`config.mk`:
```
export PLATFORM = ihp-sg13g2
export DESIGN_NAME = svi_count_array
export DESIGN_NICKNAME = d
export VERILOG_FILES = /design/src/rtl/svi_count_pkg.sv /design/src/rtl/svi_count_chan.sv /design/src/rtl/svi_count_array.sv
export SDC_FILE = /design/constraint.sdc
export NUM_CORES = 1
export LEC_CHECK = 0
export ABC_AREA = 1
export ABC_CLOCK_PERIOD_IN_PS = 1300
export BUFFER_PORTS_ARGS = -buffer_cell sg13g2_buf_1
export CAP_MARGIN = 20
export CORE_MARGIN = 35
export CORE_UTILIZATION = 57
export CTS_BUF_LIST = sg13g2_buf_16
export CTS_CLUSTER_DIAMETER = 100
export DETAILED_ROUTE_END_ITERATION = 16
export PLACE_DENSITY = 0.83
export SLEW_MARGIN = 20
export SYNTH_ARGS = -nofsm -noshare
export SYNTH_HDL_FRONTEND = slang
export SYNTH_HIERARCHICAL = 1
export SYNTH_SLANG_ARGS = --single-unit
```
`constraint.sdc`:
```
create_clock -name clk -period 1.3 [get_ports clk]
set_input_delay 0.065 -clock clk [delete_from_list [all_inputs] [get_ports clk]]
set_output_delay 0.065 -clock clk [all_outputs]
set_load 0.01 [all_outputs]
```
`src/rtl/svi_count_pkg.sv`:
```
// Shared types and defaults for the multi-channel start/stop counter array.
// The array and its per-channel counter both import this package.
package svi_count_pkg;

  localparam int DEFAULT_WIDTH  = 8;
  localparam int DEFAULT_NUM_CH = 4;

  typedef enum logic [1:0] {
    IDLE,
    RUN,
    HOLD,
    ERR
  } svi_cnt_state_e;

  typedef struct packed {
    logic busy;
    logic done;
    logic error;
  } svi_cnt_status_t;

endpackage

```
`src/rtl/svi_count_chan.sv`:
```
// One counter channel: IDLE/RUN/HOLD/ERR FSM, terminal-count detection,
// a saturating completed-run counter, and the limit/wrap latched at start.
module svi_count_chan
  import svi_count_pkg::*;
#(
  parameter int WIDTH        = DEFAULT_WIDTH,
  parameter bit WRAP_DEFAULT = 1'b0
) (
  input  logic             clk,
  input  logic             reset_n,
  input  logic             start,
  input  logic             enable,
  input  logic             clear,
  input  logic             wrap_mode,
  input  logic [WIDTH-1:0] limit,
  output logic [WIDTH-1:0] count,
  output logic [WIDTH-1:0] count2,
  output svi_cnt_status_t  status
);

  svi_cnt_state_e   state;
  logic [WIDTH-1:0] limit_q;
  logic             wrap_q;

  always_ff @(posedge clk or negedge reset_n) begin
    if (!reset_n) begin
      state   <= IDLE;
      count   <= '0;
      count2  <= '0;
      limit_q <= '0;
      wrap_q  <= WRAP_DEFAULT;
      status  <= '0;
    end else begin
      status.done <= 1'b0;
      if (clear) begin
        // clear wins over a start in the same cycle
        state        <= IDLE;
        count        <= '0;
        count2       <= '0;
        status.busy  <= 1'b0;
        status.error <= 1'b0;
      end else begin
        case (state)
          IDLE, HOLD: begin
            if (start) begin
              limit_q     <= limit;
              wrap_q      <= wrap_mode;
              count       <= '0;
              state       <= RUN;
              status.busy <= 1'b1;
            end
          end
          RUN: begin
            if (start) begin
              state        <= ERR;
              status.busy  <= 1'b0;
              status.error <= 1'b1;
            end else if (enable) begin
              if (count == limit_q) begin
                status.done <= 1'b1;
                if (count2 != '1) count2 <= count2 + 1'b1;
                if (wrap_q) begin
                  count <= '0;
                end else begin
                  state       <= HOLD;
                  status.busy <= 1'b0;
                end
              end else begin
                count <= count + 1'b1;
              end
            end
          end
          ERR: begin
            // sticky until clear or reset
          end
          default: state <= IDLE;
        endcase
      end
    end
  end

endmodule

```
`src/rtl/svi_count_array.sv`:
```
// NUM_CH independent start/stop counters; flat per-channel vectors are
// sliced WIDTH bits per channel, channel i at [i*WIDTH +: WIDTH].
module svi_count_array
  import svi_count_pkg::*;
#(
  parameter int WIDTH        = DEFAULT_WIDTH,
  parameter int NUM_CH       = DEFAULT_NUM_CH,
  parameter bit WRAP_DEFAULT = 1'b0
) (
  input  logic                    clk,
  input  logic                    reset_n,
  input  logic [NUM_CH-1:0]       start,
  input  logic [NUM_CH-1:0]       enable,
  input  logic [NUM_CH-1:0]       clear,
  input  logic [NUM_CH-1:0]       wrap_mode,
  input  logic [NUM_CH*WIDTH-1:0] limit,
  output logic [NUM_CH*WIDTH-1:0] count,
  output logic [NUM_CH*WIDTH-1:0] count2,
  output logic [NUM_CH-1:0]       busy,
  output logic [NUM_CH-1:0]       done,
  output logic [NUM_CH-1:0]       error
);

  for (genvar gi = 0; gi < NUM_CH; gi++) begin : g_ch
    svi_cnt_status_t status;

    svi_count_chan #(
      .WIDTH       (WIDTH),
      .WRAP_DEFAULT(WRAP_DEFAULT)
    ) u_chan (
      .clk      (clk),
      .reset_n  (reset_n),
      .start    (start[gi]),
      .enable   (enable[gi]),
      .clear    (clear[gi]),
      .wrap_mode(wrap_mode[gi]),
      .limit    (limit[gi*WIDTH +: WIDTH]),
      .count    (count[gi*WIDTH +: WIDTH]),
      .count2   (count2[gi*WIDTH +: WIDTH]),
      .status   (status)
    );

    assign busy[gi]  = status.busy;
    assign done[gi]  = status.done;
    assign error[gi] = status.error;
  end

endmodule

```
==> metrics.md, run 1 <==
| Metric | Value |
|---|---|
| Slew HR | 0.900 |
| Clk slew on worst S/H paths | 0.02 ns |
| Syn avg cell area | 15.9 um^2 |
| Post-placement cell count | 932 |
| Fillers | 678 |
| Final Critical Period | 1.35 ns |
| Global-route wire length before repair | 42500 um |
| Ant diodes | 0 |
| Crit path DAT | 1.50 ns |
| Worst VDD drop | 15000 uV |
| Critical path class | flop to flop |
| Clk buf depth | 3 |
| Final setup skew | 0.00687 ns |
| Sequential area share after synthesis | 0.499 |
| # Taps | 0 |
| Root Buffer | buf_16 |
| Unrepaired setup endpoints after global routing | yes |
| Failing checks | fanout limit, setup timing |
| Total Routing Usage GR | 0.0805 |
| TritonCTS clock tree | done |
| First-iteration detailed-routing DRC count | 433 |
| IO Pins | 126 |
| Distinct cell type count of the synthesized netlist | 26 |
| Final HPWL DP | 18800 um |
| Synth Register Bits | 120 |
| Setup crit start | g_ch[2].u_chan/count[1] |
| Final #Nets | 1100 |
| Syn_nets | 789 |
| Pwr per Cell Area | 964 mW/mm^2 |
| Sink Count | 120 |
| Largest net degree at the start of global routing | 17 |
| Number of vias per cell | 6.00 |
| Status | complete, but fails checks |
| Setup-failing EPs final | 5 |
| Hold Crit Start | clear[2] |
| Die span in x | 214 um |
| Mapped Area | 0.0118 mm^2 |
| Initial antenna violation count | 0 |
| Grt ovf | 0 |
| Crit path launch type | flop |
| Port Buffers | 125 |
| Worst setup EP type | flop |
| CP Data Required Time | 1.45 ns |
| Vias in the first global route | 5988 |
| Synth warn | 7 |
| Leakage | 397 nW |
| Syn Inst Count | 739 |
| Remaining DRCs | 0 |
| Worst R2R Start | g_ch[2].u_chan/count[1] |
| Worst-Skew Late Latency | 0.28 ns |
| Pre-CTS WS | 0.0605 ns |
| Die Y | 214 um |
| Starting density of the core | 0.586 |
| Fmax | 741 MHz |
| Drt pass-1 iters | 4 |
| Share of layout cells above drive strength 1 | 0.144 |
| Slew Limit Fails | 0 |
| Placer Congestion | 0.561 |
| P&R area growth vs syn | 38.6% |
| # rows | 37 |
| Max H-tree Level | 5 |
| Non-Filler Instances | 1056 |
| DRT Wirelength | 29200 um |
| Post-route setup TNS | -0.0942 ns |
| Hold crit path type | input pin to flop |
| DR vias | 6336 |
| Final setup slack of the worst path | -0.0492 ns |
| Max-fanout violation count | 1 |
| CP max FO | 5 |
| Routed length per instance | 27.6 um |
| Core region area | 0.0201 mm^2 |
| Period utilization | 1.04 |
| Antenna viol nets, final | 0 |
| DIE AREA | 0.0457 mm^2 |
| Worst slew pin tran | 0.250 ns |
| Cts bufs inserted | 49 |
| Final Hold Viols | 0 |
| Maxcap violations | 0 |
==> stage by stage <==
| stage | util | cell area [um^2] | hold slack (ns) | power, mW |
|---|---|---|---|---|
| after floorplan | - | 11800 | 0.138 | 7.66 |
| after global placement | 0.657 | 13200 | 0.240 | 8.19 |
| after detailed placement | 0.657 | 13200 | 0.250 | 8.26 |
| after CTS | 0.801 | 16100 | 0.00822 | 15.6 |
| after global routing | 0.813 | 16300 | 0.0473 | 16.2 |
| final | 0.813 | 16300 | 0.0418 | 15.7 |
==> area by class of cell <==
cell class              count  area, um^2  area share
flip-flops and latches    120        5890       0.361
clock inverters             8        43.5     0.00267
clock buffers              49        2220       0.136
repair buffers            272        2400       0.147
multi-input cells         565        5530       0.339
inverters                  42         236      0.0145
==> power breakdown <==
group	internal [mW]	total (mW)	switching, mW
clock	5.47	7.25	1.79
combinational	0.878	2.06	1.18
sequential	6.06	6.42	0.359
==> worst max-delay path, cell delays in order (launching register included) <==
cell	delay, ns
dfrbpq_1	0.21
buf_2	0.13
nand3_1	0.15
nor3_2	0.20
buf_1	0.13
nand2_2	0.05
xor2_1	0.12
nor2_2	0.06
nand3_1	0.08
nand2_1	0.09
==> registers in the layout (all words and copies together), names as in the netlist <==
name,cells
g_ch.u_chan/count,32
g_ch.u_chan/count2,32
g_ch.u_chan/state,8
g_ch.u_chan/status,12
g_ch.u_chan/wrap_q,4
g_ch.u_chan/limit_q,32
==> repair_timing <==
action | 4_1_cts | 5_1_grt
gates cloned | 0 | 0
endpoints found under the hold margin | 36 | 0
resized for setup | 0 | 15
endpoints found under the setup margin | 5 | 29
pin swaps | 1 | 7
setup buffers | 5 | 26
hold buffers | 36 | 0
==> cells in the final DEF (no fill, tap or decap), types with 12 or more instances in the layout <==
cell	synthesis	layout
buf_1	6	219
buf_16	0	49
nor2_1	70	67
nand2_2	45	47
dfrbpq_1	120	114
inv_1	38	46
mux2_1	32	32
nand2_1	180	178
buf_2	3	12
o21ai_1	35	35
dlygate4sd3_1	0	36
nand3_1	67	67
nor2b_2	12	12
a21oi_1	18	18
xnor2_1	54	54
==> path summary, 6_finish.rpt <==
check	endpoint	slack, ns	cells past startpoint
max	g_ch[2].u_chan/count[6]	-0.05	9
min	g_ch[2].u_chan/count2[7]	0.04	2
max reg2reg	g_ch[2].u_chan/count[6]	-0.05	9
min reg2reg	g_ch[2].u_chan/status[0]	0.29	2
max in group asynchronous	g_ch[0].u_chan/count2[5]	0.72	4
min in group asynchronous	g_ch[3].u_chan/count2[6]	0.09	2
==> kinds of logic (layout without fill, tap and decap cells) <==
family                 count (synthesis)  in the layout  share of synthesized area
AO/OA/AOI/OAI                         53             53                     0.0409
XOR/XNOR                              60             60                     0.0740
buffers and inverters                 54            371                     0.0321
flip-flops                           120            120                      0.499
multiplexers                          32             32                     0.0493
AND/OR/NAND/NOR                      420            420                      0.304
==> metal layers <==
metal   GRT usage  wire [um]  vias to the layer above
Metal1          -          -                     3127
Metal5          0          9                        -
Metal4    0.00344       1300                        2
Metal2      0.216      16300                     2965
Metal3      0.114      11500                      242
==> synthesized netlist by cell type <==
cell type  number  area, um^2
nand2_1       180        1310
nor2b_2        12         152
buf_2           3        27.2
xor2_1          6        87.1
nand2b_1        8        72.6
nor3_2          5        81.6
inv_1          38         207
dfrbpq_1      120        5880
mux2_1         32         581
xnor2_1        54         784
nand2_2        45         490
nor2_1         70         508
inv_2           4        29.0
nand3_1        67         608
nand3b_1        6        76.2
o21ai_1        35         318
or2_2           3        32.7
nor2_2          5        54.4
buf_1           6        43.5
nor3_1          4        36.3
nor2b_1         3        27.2
nor4_2          1        21.8
and2_1          3        27.2
nand4_1         8        87.1
a21oi_1        18         163
buf_8           3        70.8
Note: power is estimated with default switching activity, not from simulation.
==> run 2, diff against run 1 <==
Settings changed: ABC_CLOCK_PERIOD_IN_PS 1300 to 1400, PLACE_DENSITY 0.83 to 0.86.
Clock period 1.3 ns to 1.4 ns, I/O delays scaled along.
==> run 2 against run 1 <==
The run ends with fanout limit unresolved; die area stayed put; critical path type unchanged; clock skew is 0.0019 ns higher; sequential cell count stayed put; routed wire length is 2.6% higher; critical path depth is 2 higher; largest power group unchanged; first-iteration DRC count is 21% higher.
==> metrics.md, run 2 (synthesis gave the netlist of run 1 again) <==
| Metric | Value |
|---|---|
| Core region area | 0.0201 mm^2 |
| Largest net degree at the start of global routing | 17 |
| Root Buffer | buf_16 |
| Period utilization | 0.977 |
| Setup-failing EPs final | 0 |
| Most common cell after layout, fill and taps aside | nand2_1 |
| Final setup slack of the worst path | 0.0326 ns |
| CP max FO | 4 |
| Worst VDD drop | 44700 uV |
| Port Buffers | 125 |
| DRT Wirelength | 29900 um |
| Remaining DRCs | 0 |
| Worst slew pin tran | 0.328 ns |
| Die Y | 214 um |
| Finished Cell Area | 0.0160 mm^2 |
| Share of layout cells above drive strength 1 | 0.145 |
| P&R area growth vs syn | 35.7% |
| First-iteration detailed-routing DRC count | 524 |
| Ant diodes | 0 |
| Sink Count | 120 |
| Pwr per Cell Area | 920 mW/mm^2 |
| Placer Congestion | 0.555 |
| Cts bufs inserted | 49 |
| Grt ovf | 0 |
| DR vias | 6213 |
| Setup crit start | g_ch[0].u_chan/count2[1] |
| Initial antenna violation count | 0 |
| Final Critical Period | 1.37 ns |
| Final setup skew | 0.00873 ns |
| Final Core Density | 0.796 |
| Routed length per instance | 29.6 um |
| Pre-CTS WS | 0.105 ns |
| Max-fanout violation count | 1 |
| Max H-tree Level | 5 |
| Worst setup EP type | flop |
| Non-Filler Instances | 1011 |
| Crit path launch type | flop |
| Leakage | 411 nW |
| Number of vias per cell | 6.15 |
| Critical path class | flop to flop |
| Slew HR | 0.869 |
| Worst R2R Start | g_ch[0].u_chan/count2[1] |
| # rows | 37 |
| Hold Crit Start | clear[2] |
| Power consumption | 14.7 mW |
| Hold crit path type | input pin to flop |
| Fmax | 731 MHz |
| Starting density of the core | 0.586 |
| Die span in x | 214 um |
| Failing checks | fanout limit |
| Crit path DAT | 1.49 ns |
| Final Hold Viols | 0 |
| Top Registers | g_ch.u_chan/count2 x32, g_ch.u_chan/count x32, g_ch.u_chan/limit_q x32 |
| Post-route setup TNS | 0 ns |
| TritonCTS clock tree | done |
| Metal2 Routed Length | 16700 um |
| Maxcap violations | 0 |
| CP Data Required Time | 1.53 ns |
| Total Routing Usage GR | 0.0830 |
| Antenna viol nets, final | 0 |
| Clk slew on worst S/H paths | 0.02 ns |
| Most frequent cells in the layout | 180 x nand2_1, 175 x buf_1, 114 x dfrbpq_1, 69 x nor2_1, 67 x nand3_1 |
| Drt pass-1 iters | 4 |
| Global-route wire length before repair | 43700 um |
| DIE AREA | 0.0457 mm^2 |
| Area post-placement | 0.0130 mm^2 |
| Post-placement cell count | 910 |
| Slew Limit Fails | 0 |
| Hold slack | 0.0332 ns |
| Final #Nets | 1055 |
| Status | complete, but fails checks |
| Clk buf depth | 3 |
| Routed wl Metal3 | 11300 um |
| # Taps | 0 |
| Worst-Skew Late Latency | 0.28 ns |
| WL Metal4 | 1880 um |
| IO Pins | 126 |
| Vias in the first global route | 6017 |
| Final HPWL DP | 18900 um |
[run 2: cell types whose count changed in the layout (fill, tap and decap cells not counted)]
cell and delta:
nor2_2 -2, nor2_1 +2, nand2_2 -2, buf_8 -2, buf_4 +4, buf_2 -3, buf_1 -44, nand2_1 +2
[run 2: final timing paths]
check | end | slack [ns] | depth (start not counted)
setup / recovery | g_ch[0].u_chan/count2[1] | 0.03 | 11
hold / removal | g_ch[2].u_chan/count2[7] | 0.03 | 2
setup reg to reg | g_ch[0].u_chan/count2[1] | 0.03 | 11
hold reg to reg | g_ch[1].u_chan/status[2] | 0.29 | 2
max in group asynchronous | g_ch[2].u_chan/status[2] | 0.87 | 3
min in group asynchronous | g_ch[1].u_chan/count2[7] | 0.12 | 1
[run 2: metal layers]
layer	part of all wire	GRT usage	vias to the layer above
Metal3	0.38	0.113	276
Metal1	-	-	3039
Metal4	0.063	0.00506	2
Metal5	0	0	-
Metal2	0.56	0.226	2896
[run 2: worst max-delay path, stage by stage (launching register included)]
cell	delay (ns)
dfrbpq_2	0.21
nand2_2	0.08
nor2b_2	0.08
nand2_2	0.09
nor2b_2	0.08
nand2_2	0.08
nor2b_2	0.09
nand3_1	0.14
nand2_2	0.08
buf_2	0.12
nand2_2	0.07
o21ai_1	0.08
[run 2: report_power, final]
part           switching, mW  internal, mW
combinational           1.12         0.804
sequential             0.358          5.62
clock                   1.71          5.08
[run 2: final cells by class]
cell class / count / area (um^2)
flip-flops and latches: 120 / 5890
clock buffers: 49 / 2220
clock inverters: 8 / 43.5
repair buffers: 227 / 2060
inverters: 42 / 236
multi-input cells: 565 / 5520
fillers: 710 / 4100
[run 2: what timing repair did]
action,4_1_cts,5_1_grt
resized for setup,0,11
hold endpoints to repair,35,1
hold buffers,35,1
endpoints found under the setup margin,0,21
setup buffers,0,8
==> run 3, diff against run 2 <==
Settings changed: ABC_AREA 1 to default, CORE_UTILIZATION 57 to 53, PLACE_DENSITY 0.86 to default, PLACE_DENSITY_LB_ADDON from default to 0.05.
==> run 3 against run 2 <==
The flow still finishes with violations (fanout limit); critical endpoint is now g_ch[0].u_chan/count[2]; maximum frequency is 2.8% higher; non-clock buffer count grew 9; critical path type unchanged; routed wire length shrank 13%; critical path depth decreased by 5; combinational power down 68%.
==> metrics.md, run 3 <==
| Metric | Value |
|---|---|
| Hold crit path type | input pin to flop |
| Cts bufs inserted | 49 |
| Most frequent cells in the layout | 188 x buf_1, 120 x dfrbpq_1, 65 x a21oi_1, 49 x buf_16, 49 x inv_1 |
| Maxcap violations | 0 |
| Number of vias per cell | 6.28 |
| P&R area growth vs syn | 37.0% |
| Grt ovf | 0 |
| R2R Setup Slk | 0.07 ns |
| Distinct cell type count of the synthesized netlist | 31 |
| Antenna viol nets, final | 0 |
| Finished Cell Area | 0.0155 mm^2 |
| Period utilization | 0.950 |
| Status | complete, but fails checks |
| Initial antenna violation count | 0 |
| Count leader, synth | dfrbpq_1 |
| Setup-failing EPs final | 0 |
| Syn_nets | 696 |
| Worst Hold Depth | 2 |
| Crit path DAT | 1.49 ns |
| Critical path class | flop to flop |
| Final setup skew | 0.00610 ns |
| Most used DFF post-synth | dfrbpq_1 |
| Syn avg cell area | 17.5 um^2 |
| Global-route wire length before repair | 40300 um |
| Sink Count | 120 |
| DIE AREA | 0.0467 mm^2 |
| Final Core Density | 0.759 |
| Synth Register Bits | 120 |
| First-iteration detailed-routing DRC count | 412 |
| Post-route setup TNS | 0 ns |
| Worst VDD drop | 15500 uV |
| Slew Limit Fails | 0 |
| Syn Inst Count | 646 |
| Worst-Skew Late Latency | 0.28 ns |
| Worst setup EP type | flop |
| Unrepaired setup endpoints after global routing | no |
| Mapped Area | 0.0113 mm^2 |
| Starting density of the core | 0.554 |
| RR Endpoint | g_ch[0].u_chan/count[2] |
| TritonCTS clock tree | done |
| Vias in the first global route | 5823 |
| Top Registers | g_ch.u_chan/count2 x32, g_ch.u_chan/count x32, g_ch.u_chan/limit_q x32 |
| Top post-synthesis cells by count | 120 x dfrbpq_1, 65 x a21oi_1, 42 x o21ai_1 |
| WL Metal4 | 628 um |
| Final #Nets | 963 |
| Worst Hold Endpoint | g_ch[0].u_chan/limit_q[6] |
| Failing checks | fanout limit |
| Port Buffers | 125 |
| Hold Crit Start | limit[6] |
| Area post-placement | 0.0126 mm^2 |
| Worst R2R Start | g_ch[0].u_chan/count[3] |
| Area share of the largest cell type after synthesis | 0.520 |
| Sequential area share after synthesis | 0.520 |
| Crit path launch type | flop |
| Clk buf depth | 3 |
| Slew HR | 0.863 |
| Max-fanout violation count | 1 |
| Non-Filler Instances | 919 |
| Fillers | 799 |
| Pwr per Cell Area | 797 mW/mm^2 |
| Clk slew on worst S/H paths | 0.02 ns |
| Max H-tree Level | 5 |
| Core region area | 0.0204 mm^2 |
| Post-placement cell count | 823 |
| Total Routing Usage GR | 0.0722 |
| IO Pins | 126 |
| Worst slew pin tran | 0.344 ns |
| Final Hold Viols | 0 |
| DR top layer | Metal4 |
| Share of layout cells above drive strength 1 | 0.0773 |
| CP Data Required Time | 1.56 ns |
| Synth warn | 7 |
| # rows | 37 |
| Die span in x | 216 um |
| Final HPWL DP | 19400 um |
| Ranking of synthesized cells by area | dfrbpq_1 52%, mux2_1 5.9%, a21oi_1 5.2%, xnor2_1 4.6%, or3_1 3.5% |
| Fmax | 752 MHz |
| Remaining DRCs | 0 |
| Root Buffer | buf_16 |
| DRT Wirelength | 25900 um |
| Largest net degree at the start of global routing | 17 |
| # Taps | 0 |
| Routed length per instance | 28.2 um |
| Placer Congestion | 0.546 |
| Most common cell after layout, fill and taps aside | buf_1 |
| DR vias | 5772 |
| Die Y | 216 um |
| Drt pass-1 iters | 4 |
| Metal2 Routed Length | 14200 um |
| Ant diodes | 0 |
| Leakage | 448 nW |
| FF-to-FF path depth | 6 |
| Final Critical Period | 1.33 ns |
| Top cell type by total area after synthesis | dfrbpq_1 |
| Routed wl Metal3 | 11100 um |
| CP max FO | 8 |
## run 3: critical path, stage by stage (launching register included)
cell and delay [ns]:
dfrbpq_1 0.25, xnor2_1 0.12, nand4_1 0.22, buf_1 0.16, nor4_1 0.17, a21o_2 0.16, a21o_1 0.12
## run 3: cells by family after synthesis
logic type	after synthesis	synth area share
compound gates	145	0.128
xor+xnor	36	0.0462
buf+inv	61	0.0356
flops	120	0.520
mux	37	0.0594
simple gates	247	0.211
## run 3: repair_timing
action                                  4_1_cts  5_1_grt
endpoints found under the hold margin        40        0
hold buffers                                 38        0
setup buffers                                 0        1
resized for setup                             0        8
endpoints found under the setup margin        0       26
## run 3: cell type report
class                           count  area (um^2)  area share
Inverter                           41          223      0.0144
Clock inverter                      8         43.5     0.00281
Multi-Input combinational cell    465         5050       0.326
Sequential cell                   120         5880       0.379
Timing Repair Buffer              236         2080       0.134
Clock buffer                       49         2220       0.143
## run 3: worst max-delay path by stage
stage | start | to | slack (ns) | cells after the start
after global placement | g_ch[0].u_chan/count[3] | g_ch[0].u_chan/count[4] | 0.13 | 6
after detailed placement | g_ch[0].u_chan/count[3] | g_ch[0].u_chan/count[7] | 0.08 | 6
after floorplan | g_ch[3].u_chan/count[0] | g_ch[3].u_chan/count2[1] | 0.16 | 6
after global routing | g_ch[1].u_chan/count[3] | g_ch[1].u_chan/count2[3] | 0.003 | 6
final | g_ch[0].u_chan/count[3] | g_ch[0].u_chan/count[2] | 0.07 | 6
after CTS | g_ch[1].u_chan/count[3] | g_ch[1].u_chan/count[3] | 0.05 | 6
## run 3: metrics by stage
stage          total power [mW]  hold slack (ns)  setup WS, ns
3_3_place_gp               5.58            0.258         0.128
2_1_floorplan              5.37            0.167         0.164
3_5_place_dp               5.60            0.260        0.0766
4_1_cts                    12.4          0.00854        0.0534
6_report                   12.3           0.0204        0.0705
5_1_grt                    12.6           0.0314       0.00337
## run 3: metal layers
metal,track usage,vias to the layer above
Metal4,0.000454,0
Metal1,-,2927
Metal2,0.187,2706
Metal5,0,-
Metal3,0.109,139
## run 3: where the power goes
part | switching [mW] | total, mW | internal (mW)
logic | 0.284 | 0.606 | 0.322
clock network | 1.62 | 6.70 | 5.07
registers | 0.114 | 5.04 | 4.93
